### src/rtl/pc_unit.sv
// pc_unit -- program-counter unit for the fetch stage.
//
// Holds the fetch address and advances it by STEP each unstalled cycle.
// Exception and branch redirects are applied with fixed priority. A redirect
// that arrives during a stall is buffered and applied when the stall releases.
// A one-cycle BOOT state keeps instruction fetch disabled after reset.
//
// Optional feature macro: PC_UNIT_ALIGN_CHECK_EN
//   defined   : misaligned branch targets are force-aligned and flagged on addr_err
//   undefined : branch targets are used unmodified and addr_err is tied low
//
// Ports:
//   clk              rising-edge clock
//   rst              asynchronous active-low reset
//   stall            hold PC this cycle
//   br_valid         branch/jump redirect request
//   br_target        branch/jump redirect address
//   exc_valid        exception redirect request (to EXC_VEC)
//   q                current fetch address (registered)
//   inst_ce          instruction memory enable
//   redirect_pending a buffered redirect is waiting for stall release
//   addr_err         one-cycle misaligned-branch pulse

module pc_unit #(
    parameter int unsigned       WIDTH     = 32,
    parameter logic [WIDTH-1:0]  RESET_VEC = 32'h0000_0000,
    parameter int unsigned       STEP      = 4,
    parameter logic [WIDTH-1:0]  EXC_VEC   = 32'h0000_0380
) (
    input  logic             clk,
    input  logic             rst,
    input  logic             stall,
    input  logic             br_valid,
    input  logic [WIDTH-1:0] br_target,
    input  logic             exc_valid,
    output logic [WIDTH-1:0] q,
    output logic             inst_ce,
    output logic             redirect_pending,
    output logic             addr_err
);

    typedef enum logic {BOOT, RUN} state_t;

    state_t           state;
    logic             pend_valid;
    logic             pend_exc;    // pending entry is an exception; branches may not replace it
    logic [WIDTH-1:0] pend_addr;
    logic [WIDTH-1:0] br_eff;

`ifdef PC_UNIT_ALIGN_CHECK_EN
    localparam int unsigned     ALIGN_BITS = $clog2(STEP);
    localparam logic [WIDTH-1:0] ALIGN_MASK =
        ~((WIDTH'(1) << ALIGN_BITS) - WIDTH'(1));

    logic br_misaligned;
    logic br_taken;

    assign br_eff        = br_target & ALIGN_MASK;
    assign br_misaligned = |(br_target & ~ALIGN_MASK);

    // The branch target is consumed (unstalled, nothing outranks it) or
    // captured (stalled, no exception this cycle or already pending).
    always_comb begin
        br_taken = 1'b0;
        if (state == RUN && br_valid && !exc_valid) begin
            if (!stall)
                br_taken = !pend_valid;
            else
                br_taken = !(pend_valid && pend_exc);
        end
    end

    always_ff @(posedge clk or negedge rst) begin
        if (!rst)
            addr_err <= 1'b0;
        else
            addr_err <= br_taken && br_misaligned;
    end
`else
    assign br_eff   = br_target;
    assign addr_err = 1'b0;
`endif

    assign inst_ce          = (state == RUN) && !stall;
    assign redirect_pending = pend_valid;

    always_ff @(posedge clk or negedge rst) begin
        if (!rst) begin
            state      <= BOOT;
            q          <= RESET_VEC;
            pend_valid <= 1'b0;
            pend_exc   <= 1'b0;
            pend_addr  <= '0;
        end else begin
            case (state)
                BOOT: begin
                    state <= RUN;
                end
                RUN: begin
                    if (!stall) begin
                        if (exc_valid)
                            q <= EXC_VEC;
                        else if (pend_valid)
                            q <= pend_addr;
                        else if (br_valid)
                            q <= br_eff;
                        else
                            q <= q + WIDTH'(STEP);
                        pend_valid <= 1'b0;
                        pend_exc   <= 1'b0;
                    end else begin
                        if (exc_valid) begin
                            pend_addr  <= EXC_VEC;
                            pend_valid <= 1'b1;
                            pend_exc   <= 1'b1;
                        end else if (br_valid && !(pend_valid && pend_exc)) begin
                            pend_addr  <= br_eff;
                            pend_valid <= 1'b1;
                            pend_exc   <= 1'b0;
                        end
                    end
                end
                default: state <= BOOT;
            endcase
        end
    end

endmodule

### config.mk
export PLATFORM = asap7
export DESIGN_NAME = pc_unit
export DESIGN_NICKNAME = d
export VERILOG_FILES = /design/src/rtl/pc_unit.sv
export SDC_FILE = /design/constraint.sdc
export NUM_CORES = 1
export LEC_CHECK = 0
export BUFFER_PORTS_ARGS = -buffer_cell BUFx4_ASAP7_75t_R
export CAP_MARGIN = 20
export CORE_MARGIN = 1
export CORE_UTILIZATION = 40
export CORNER = TC
export CTS_BUF_LIST = BUFx4_ASAP7_75t_R BUFx8_ASAP7_75t_R BUFx16f_ASAP7_75t_R
export DETAILED_ROUTE_END_ITERATION = 8
export PLACE_DENSITY_LB_ADDON = 0.25
export SLEW_MARGIN = 5
export SYNTH_ARGS = -nofsm -noshare
export SYNTH_HDL_FRONTEND = slang
export SYNTH_SLANG_ARGS = --single-unit
### constraint.sdc
# times in ps, capacitances in fF
create_clock -name clk -period 960 [get_ports clk]
set_clock_uncertainty 5 [all_clocks]
set_input_delay 48 -clock clk [delete_from_list [all_inputs] [get_ports clk]]
set_output_delay 48 -clock clk [all_outputs]
set_load 2 [all_outputs]
==> flow_summary_export.csv, run 1 <==
group,metric,value,unit
floorplan,width_of_the_die,14.1,um
sta,slew-limit-headroom,0.246,
floorplan,floorplan.io_pins,72,
logic_synthesis,yosys.area.top_type,"DFFASRHQNx1_ASAP7_75t_R",
run,max-cap-violations,0,
finish,multi_input_logic_area,27.8,um2
finish,sequential_cell_area,25.4,um2
sta,slew_of_the_pin_with_the_lowest_slew_margin,241,ps
worst_setup_path,reg2reg_depth,6,
sta,rsz0062_at_grt,"false",
finish,highest_count_cells_in_the_layout_ignoring_fill_and_taps,"BUFx4_ASAP7_75t_R (79), INVx1_ASAP7_75t_R (71), TIEHIx1_ASAP7_75t_R (68)",
min_path,holdCritPathClass,"input port to async pin",
sta,finalCriticalPeriod,412,ps
placed_design,place.detailed.instances,625,
route,residual_drc,0,
clock_tree,clock_tree_from_tritoncts,"built",
sta,setup-tns-final,0,ps
worst_setup_path,timing.critical_path.from_type,"flip-flop",
pwr,vdd_drop_max,0.803,mV
pwr,power-per-cell-area,2900,mW/mm2
finish,antenna_diode_count,0,
clock_tree,cts_htree_levels,3,
worst_setup_path,worst_ep_arrival_time,359,ps
logic_synthesis,synth-seq-area-share,0.433,
floorplan,floorplan.initialDensity,0.410,
route,drt-total-wl,1.49,mm
clock_tree,insertion_delay,64,ps
clock_tree,cts_bufs_inserted,9,
worst_setup_path,critical_path.max_stage_delay,86,ps
worst_setup_path,crit_slowest_cell,"INVx1_ASAP7_75t_R",
route,wire_per_inst,2.32,um
logic_synthesis,yosys_most_used_dff,"DFFASRHQNx1_ASAP7_75t_R",
worst_setup_path,end_kind,"output pin",
logic_synthesis,post_synth_instance_area,58.6,um2
logic_synthesis,ys.warnings.count,1,
finish,layout-drive-gt1-share,0.259,
route,vias_per_cell,7.42,
logic_synthesis,netlist.area_leader.share,0.433,
placed_design,place.gp.congestion,0.566,
floorplan,placement_rows,44,
logic_synthesis,ys_seq_elements,67,
clock_tree,cts_setup_buffers,0,
sta,max_freq,2430,MHz
route,m3WireLength,727,um
route,dr_total_vias,4756,
route,drt_first_iter_violations,103,
global_routing,grt_max_degree,68,
pwr,leakage,48.2,nW
worst_setup_path,crit_path_cells,"OR2x2, INVx1, BUFx4",
clock_tree,cts_hold_buffers,0,
floorplan,placeableCoreArea,143,um2
route,route.antenna.remaining_nets,0,
route,wirelength_m2,561,um
global_routing,grt_pass1_wl,2.34,mm
finish,nets,585,
logic_synthesis,synth.lib_cells_used.distinct,33,
finish,syn2layout_area_growth,20.6,%
route,drt-pass1-iter-count,4,
worst_setup_path,worstPathBufferInverterCount,2,
logic_synthesis,synth_area_per_cell,0.136,um2
clock_tree,cts.path.max_buffers,2,
global_routing,grt_pass1_vias,4532,
finish,fin_cells,641,
sta,report.final.slew_viol_count,0,
logic_synthesis,synth.top_cells.by_area,"DFFASRHQNx1_ASAP7_75t_R (43%), OR3x1_ASAP7_75t_R (5.5%), AO21x1_ASAP7_75t_R (5.4%)",
worst_setup_path,timing_worst_setup_path_type,"flip-flop to output pin",
sta,timing.final.setup_violations,0,
global_routing,grt.overflow.total,0,
worst_setup_path,cp.depth,3,
sta,report.final.hold_viol_count,0,
sta,final.period_utilization,0.429,
clock_tree,clk_transition_reported_paths,22,ps
finish,final_common_cell,"BUFx4_ASAP7_75t_R",
route,detailroute.wirelength.m4,149,um
clock_tree,cts.root.buffer_cell,"BUFx4_ASAP7_75t_R",
global_routing,grt.total_usage,0.0953,
placed_design,io_buf_count,70,
clock_tree,clock_sinks,67,
worst_setup_path,critical_path.max_fanout,27,
clock_tree,cts_resized,0,
logic_synthesis,postSynthCellCount,430,
floorplan,die-area,199,um2
outcome,outcome,"finished clean",
worst_setup_path,critPathRequiredTime,907,ps
logic_synthesis,synth_async_sr_flop_share,1.00,
worst_setup_path,critical-path-top-delay-family,"buffers and inverters",
placed_design,dp_hpwl,1.02,mm
floorplan,die_h,14.1,um
finish,fillerInstances,774,
[metal layers]
metal | up-vias | share of wire | track usage
M3 | 355 | 0.49 | 0.188
M2 | 2650 | 0.38 | 0.218
M7 | - | 0 | 0
M4 | 60 | 0.10 | 0.0251
M5 | 0 | 0.036 | 0.0340
M6 | 0 | 0 | 0
M1 | 1691 | - | -
[metrics by stage]
stage / worst slack, ps / power, mW / hold slack, ps / cell area [um2] / util
detailed placement: 580 / 0.151 / 51.2 / 69.1 / 0.483
floorplan: 602 / 0.130 / 21.8 / 61.5 / -
global route: 536 / 0.213 / 9.11 / 70.7 / 0.494
CTS: 554 / 0.206 / 9.72 / 70.7 / 0.494
global placement: 585 / 0.150 / 50.4 / 69.1 / 0.483
finish: 548 / 0.205 / 8.41 / 70.7 / 0.494
[worst paths after layout]
path | start | end | slack, ps
setup / recovery | state$_DFF_PN0_ | inst_ce | 548
hold / removal | rst | pend_addr[1]$_DFFE_PN0P_ | 8
setup reg to reg | state$_DFF_PN0_ | q[29]$_DFFE_PN0P_ | 574
hold reg to reg | pend_addr[12]$_DFFE_PN0P_ | pend_addr[12]$_DFFE_PN0P_ | 50
max in group asynchronous | rst | pend_addr[18]$_DFFE_PN0P_ | 901
min in group clk | br_target[8] | q[8]$_DFFE_PN0P_ | 14
[Yosys cell counts (5+ instances only)]
cell type	n
BUFx2_ASAP7_75t_R	31
AND2x2_ASAP7_75t_R	8
INVx1_ASAP7_75t_R	71
OR4x1_ASAP7_75t_R	14
OR3x1_ASAP7_75t_R	37
OA211x2_ASAP7_75t_R	8
AO221x1_ASAP7_75t_R	8
OR2x2_ASAP7_75t_R	7
OA21x2_ASAP7_75t_R	16
AO21x1_ASAP7_75t_R	36
NOR2x1_ASAP7_75t_R	5
NAND2x1_ASAP7_75t_R	18
OAI22x1_ASAP7_75t_R	15
AND3x1_ASAP7_75t_R	19
OAI21x1_ASAP7_75t_R	19
OA222x2_ASAP7_75t_R	6
AOI21x1_ASAP7_75t_R	8
AO32x1_ASAP7_75t_R	7
DFFASRHQNx1_ASAP7_75t_R	67
[cell families after synthesis]
| logic type | after synthesis | share of synthesized area |
|---|---|---|
| XOR/XNOR | 3 | 0.00821 |
| AND/OR/NAND/NOR | 118 | 0.184 |
| other | 2 | 0.00149 |
| AO/OA/AOI/OAI | 138 | 0.281 |
| buffers and inverters | 102 | 0.0915 |
| flip-flops | 67 | 0.433 |
[flip-flops by register name, indices dropped and copies added, names as in the netlist]
register and cells:
q 32, pend_exc 1, redirect_pending 1, pend_addr 32, state 1
[area by class of cell]
class | count | area share
multi-input combinational | 259 | 0.393
sequential | 67 | 0.359
timing repair buffer | 71 | 0.102
inverter | 71 | 0.0439
tie | 69 | 0.0427
tap | 88 | 0.0363
clock buffer | 11 | 0.0179
clock inverter | 5 | 0.00454
[power breakdown]
group / switching (mW) / leakage, nW / internal [mW]
logic: 0.0329 / 35.6 / 0.0303
clock network: 0.0304 / 1.86 / 0.0252
registers: 0.0109 / 10.8 / 0.0752
[worst reg2reg max path, delay by kind of cell (launching register included)]
kind	cells	stage delay [ps]
compound gates	1	18
buf+inv	1	103
flops	1	71
simple gates	4	173
Note: power is estimated with default switching activity, not from simulation.
==> run 2, diff against run 1 <==
clock period = 344 ps   (was 960 ps; I/O delays follow)
==> flow_summary_export.csv, run 2 (synthesis gave the netlist of run 1 again) <==
group,metric,value,unit
route,wire_per_inst,2.16,um
route,wirelength_m2,563,um
clock_tree,cts_htree_levels,3,
floorplan,die_h,14.1,um
floorplan,placement_rows,44,
floorplan,placeableCoreArea,143,um2
pwr,power-per-cell-area,7650,mW/mm2
sta,final.setup.worst_slack,10.3,ps
sta,rsz0062_at_grt,"false",
route,residual_drc,0,
global_routing,grt_max_degree,51,
route,dr_total_vias,5050,
finish,layout_top_registers,"pend_addr: 32 flops, q: 32 flops",
route,drt_first_iter_violations,124,
finish,sequential_cell_area,25.4,um2
worst_setup_path,worst_ep_arrival_time,372,ps
finish,highest_count_cells_in_the_layout_ignoring_fill_and_taps,"BUFx4_ASAP7_75t_R (82), INVx1_ASAP7_75t_R (71), TIEHIx1_ASAP7_75t_R (68)",
clock_tree,cts_setup_buffers,0,
floorplan,floorplan.io_pins,72,
route,drt-pass1-iter-count,4,
run,max-cap-violations,0,
worst_setup_path,regToRegSetupSlack,10,ps
global_routing,grt_pass1_vias,4945,
route,drt-total-wl,1.54,mm
placed_design,dp_hpwl,1.09,mm
global_routing,grt.total_usage,0.0983,
placed_design,place.gp.congestion,0.553,
sta,report.final.slew_viol_count,0,
floorplan,width_of_the_die,14.1,um
worst_setup_path,crit_slowest_cell,"DFFASRHQNx1_ASAP7_75t_R",
pwr,vdd_drop_max,1.96,mV
sta,slew_of_the_pin_with_the_lowest_slew_margin,143,ps
route,m3WireLength,771,um
sta,report.final.hold_viol_count,0,
worst_setup_path,reg2reg_depth,6,
clock_tree,clk_transition_reported_paths,21,ps
worst_setup_path,timing_worst_setup_path_type,"flip-flop to flip-flop",
worst_setup_path,timing.critical_path.from_type,"flip-flop",
clock_tree,cts.path.max_buffers,2,
finish,antenna_diode_count,0,
finish,multi_input_logic_area,27.8,um2
route,vias_per_cell,7.06,
sta,max_freq,3000,MHz
placed_design,post_placement_cell_area,71.8,um2
worst_setup_path,critical_path.max_stage_delay,65,ps
sta,timing.final.setup_violations,0,
clock_tree,insertion_delay,62,ps
finish,fin_cells,715,
global_routing,grt.overflow.total,0,
placed_design,pre_cts_ws,9.68,ps
finish,layout-drive-gt1-share,0.346,
worst_setup_path,critical_path.max_fanout,7,
sta,finalCriticalPeriod,334,ps
sta,slew-limit-headroom,0.554,
clock_tree,cts.root.buffer_cell,"BUFx4_ASAP7_75t_R",
finish,final_common_cell,"BUFx4_ASAP7_75t_R",
floorplan,die-area,199,um2
placed_design,place.detailed.instances,655,
finish,syn2layout_area_growth,30.8,%
floorplan,floorplan.initialDensity,0.410,
finish,final_cell_area,76.6,um2
worst_setup_path,critPathRequiredTime,382,ps
pwr,leakage,56.7,nW
worst_setup_path,crit_path_cells,"OR3x2, OR4x2, OR3x1, OR5x1, OA222x2, OAI22x1",
worst_setup_path,end_kind,"flip-flop",
sta,final.period_utilization,0.970,
route,detailroute.wirelength.m4,152,um
clock_tree,clock_sinks,67,
finish,nets,662,
min_path,holdCritPathClass,"input port to async pin",
clock_tree,clock_tree_from_tritoncts,"built",
placed_design,io_buf_count,70,
clock_tree,cts_bufs_inserted,9,
outcome,outcome,"finished clean",
route,route.antenna.remaining_nets,0,
global_routing,grt_pass1_wl,2.45,mm
finish,fillerInstances,774,
[run 2: cell count changes in the layout (fill, tap and decap cells not counted), sizes merged]
| cell | change |
|---|---|
| BUF | +79 |
| INV | -5 |
[run 2: final cells by class]
| type | instances | share of cell area |
|---|---|---|
| Clock buffer | 13 | 0.0183 |
| Inverter | 71 | 0.0405 |
| Multi-Input combinational cell | 259 | 0.362 |
| Sequential cell | 67 | 0.331 |
| Tap cell | 88 | 0.0335 |
| Tie cell | 69 | 0.0394 |
| Timing Repair Buffer | 148 | 0.175 |
[run 2: critical path: cells and delay by family, from the launching register on]
family          cells  cell delay, ps
compound gates      2              49
flops               1              65
simple gates        4             194
[run 2: timing repair]
action,in CTS,in global routing
endpoints found under the setup margin,0,1
resized for setup,0,0
hold buffers,46,1
hold endpoints to repair,114,1
[run 2: power by group]
part           internal (mW)  switching [mW]
combinational          0.102           0.104
clock                 0.0719          0.0753
sequential             0.210          0.0228
total                  0.384           0.202
[run 2: worst paths after layout]
| path | from | endpoint |
|---|---|---|
| max in group asynchronous | rst | q[1]$_DFFE_PN0P_ |
| worst min register to register | pend_addr[1]$_DFFE_PN0P_ | pend_addr[1]$_DFFE_PN0P_ |
| worst max register to register | q[4]$_DFFE_PN0P_ | q[22]$_DFFE_PN0P_ |
| worst max-delay path | q[4]$_DFFE_PN0P_ | q[22]$_DFFE_PN0P_ |
| worst min-delay path | rst | q[21]$_DFFE_PN0P_ |
| min in group clk | br_valid | q[25]$_DFFE_PN0P_ |
[run 2: through the flow]
| stage | power, mW | setup TNS, ps | utilization | hold WS [ps] |
|---|---|---|---|---|
| global route | 0.609 | 0 | 0.536 | 0.197 |
| CTS | 0.588 | 0 | 0.535 | 0.00434 |
| floorplan | 0.362 | -17.1 | - | -8.96 |
| finish | 0.586 | 0 | 0.536 | 0.952 |
| detailed placement | 0.435 | 0 | 0.502 | 50.9 |
| global placement | 0.433 | 0 | 0.502 | 50.3 |
[run 2: metal layers]
metal | global-route usage | share of wire | vias up
M7 | 0 | 0 | -
M6 | 0 | 0 | 0
M5 | 0.0332 | 0.035 | 2
M4 | 0.0223 | 0.099 | 58
M3 | 0.198 | 0.50 | 328
M2 | 0.226 | 0.37 | 2820
M1 | - | - | 1842
==> run 3, diff against run 2 <==
CORE_MARGIN = 2   (was 1)
==> flow_summary_export.csv, run 3 (synthesis gave the netlist of run 1 again) <==
group,metric,value,unit
min_path,holdCritPathClass,"input port to flip-flop",
finish,layout.core_utilization,0.541,
sta,timing.final.setup_violations,0,
worst_setup_path,worst_ep_arrival_time,386,ps
pwr,seq_power_share,0.380,
sta,rsz0062_at_grt,"false",
global_routing,grt_pass1_wl,2.54,mm
pwr,share_comb_of_total_power,0.337,
sta,report.final.slew_viol_count,0,
finish,layout-drive-gt1-share,0.353,
route,route.antenna.remaining_nets,0,
clock_tree,clock_sinks,67,
finish,nets,667,
pwr,power_switching,0.210,mW
route,residual_drc,0,
finish,layout_top_registers,"pend_addr: 32 flops, q: 32 flops",
sta,slew-limit-headroom,0.539,
worst_setup_path,critPathRequiredTime,397,ps
placed_design,io_buf_count,70,
route,vias_per_cell,7.18,
pwr,power-per-cell-area,7920,mW/mm2
floorplan,placeableCoreArea,143,um2
clock_tree,clk_transition_reported_paths,22,ps
worst_setup_path,regToRegSetupSlack,11,ps
route,drt-pass1-iter-count,4,
worst_setup_path,end_kind,"flip-flop",
route,wire_per_inst,2.24,um
pwr,clock_power_share,0.282,
route,dr_total_vias,5183,
route,drt_first_iter_violations,178,
global_routing,use_m2,0.165,
pwr,switching_share,0.342,
clock_tree,cts_htree_levels,3,
clock_tree,cts_setup_buffers,0,
worst_setup_path,timing.critical_path.from_type,"flip-flop",
floorplan,width_of_the_die,16.1,um
worst_setup_path,timing_worst_setup_path_type,"flip-flop to flip-flop",
placed_design,dp_hpwl,1.16,mm
run,max-cap-violations,0,
floorplan,floorplan.initialDensity,0.410,
worst_setup_path,critical_path.max_fanout,5,
sta,final.setup.worst_slack,11.4,ps
sta,slew_of_the_pin_with_the_lowest_slew_margin,148,ps
global_routing,grt.total_usage,0.0756,
global_routing,use_m4,0.0233,
worst_setup_path,reg2reg_depth,6,
min_path,hold_path_depth,4,
clock_tree,insertion_delay,64,ps
clock_tree,cts_resized,0,
floorplan,die-area,259,um2
pwr,vdd_drop_max,1.82,mV
clock_tree,clock_tree_from_tritoncts,"built",
floorplan,die_h,16.1,um
clock_tree,cts_bufs_inserted,9,
sta,finalCriticalPeriod,333,ps
global_routing,gr-max-usage-layer,"M2",
sta,max_freq,3010,MHz
global_routing,grtUsagem3,0.156,
outcome,outcome,"finished clean",
sta,report.final.hold_viol_count,0,
sta,setup-tns-final,0,ps
global_routing,grt_max_degree,48,
finish,syn2layout_area_growth,32.1,%
floorplan,floorplan.io_pins,72,
clock_tree,cts.root.buffer_cell,"BUFx4_ASAP7_75t_R",
pwr,intPower,0.403,mW
finish,highest_count_cells_in_the_layout_ignoring_fill_and_taps,"BUFx4_ASAP7_75t_R (80), INVx1_ASAP7_75t_R (71), TIEHIx1_ASAP7_75t_R (68)",
placed_design,pre_cts_ws,15.7,ps
finish,antenna_diode_count,0,
global_routing,grt_pass1_vias,4829,
pwr,leakage,57.9,nW
placed_design,post_placement_cell_area,71.8,um2
floorplan,placement_rows,44,
placed_design,place.gp.congestion,0.574,
finish,final_cell_area,77.4,um2
global_routing,grt.overflow.total,0,
route,drt-total-wl,1.62,mm
sta,final.period_utilization,0.967,
clock_tree,cts.path.max_buffers,2,
finish,final_common_cell,"BUFx4_ASAP7_75t_R",
[run 3: critical path, cell delays in order, from the launching register on]
cell	delay [ps]
DFFASRHQNx1_ASAP7_75t_R	63
OR3x1_ASAP7_75t_R	41
OR4x1_ASAP7_75t_R	53
OR3x1_ASAP7_75t_R	38
OR4x1_ASAP7_75t_R	57
OR5x1_ASAP7_75t_R	49
AO31x2_ASAP7_75t_R	20
[run 3: final timing paths]
| check | start | to |
|---|---|---|
| hold / removal | br_target[8] | q[8]$_DFFE_PN0P_ |
| max in group asynchronous | rst | q[22]$_DFFE_PN0P_ |
| setup reg to reg | q[11]$_DFFE_PN0P_ | q[31]$_DFFE_PN0P_ |
| hold reg to reg | pend_addr[1]$_DFFE_PN0P_ | pend_addr[1]$_DFFE_PN0P_ |
| min in group asynchronous | rst | q[13]$_DFFE_PN0P_ |
| setup / recovery | q[11]$_DFFE_PN0P_ | q[31]$_DFFE_PN0P_ |
[run 3: what timing repair did]
action | 4_1_cts | 5_1_grt
hold buffers | 50 | 3
endpoints found under the setup margin | 0 | 0
hold endpoints to repair | 117 | 4
[run 3: power by group through the flow]
stage / Clock [mW] / Sequential, mW / Combinational, mW
2_1_floorplan: 0 / 0.240 / 0.122
3_3_place_gp: 0 / 0.237 / 0.196
3_5_place_dp: 0 / 0.238 / 0.198
4_1_cts: 0.175 / 0.233 / 0.206
5_1_grt: 0.183 / 0.235 / 0.217
6_report: 0.173 / 0.233 / 0.207
[run 3: layer usage]
layer / wire (um) / share of wire / vias up
M1: - / - / 1854
M2: 589 / 0.36 / 2864
M3: 804 / 0.50 / 409
M4: 168 / 0.10 / 54
M5: 57 / 0.035 / 2
M6: 0 / 0 / 0
M7: 0 / 0 / -
[run 3: layout make-up]
type / instances / area [um2]
inverters: 71 / 3.11
fillers: 795 / 65.6
clock buffers: 14 / 1.72
multi-input cells: 259 / 27.8
well taps: 88 / 2.57
tie cells: 69 / 3.02
clock inverters: 1 / 0.0729
flip-flops and latches: 67 / 25.4
repair buffers: 153 / 13.8
[run 3: through the flow]
| stage | hold WS, ps | power [mW] | cells |
|---|---|---|---|
| floorplan | -8.96 | 0.362 | 497 |
| global placement | 50.3 | 0.433 | 654 |
| detailed placement | 50.3 | 0.436 | 654 |
| CTS | 0.00407 | 0.614 | 719 |
| global route | 0.674 | 0.635 | 722 |
| finish | 4.14 | 0.613 | 722 |
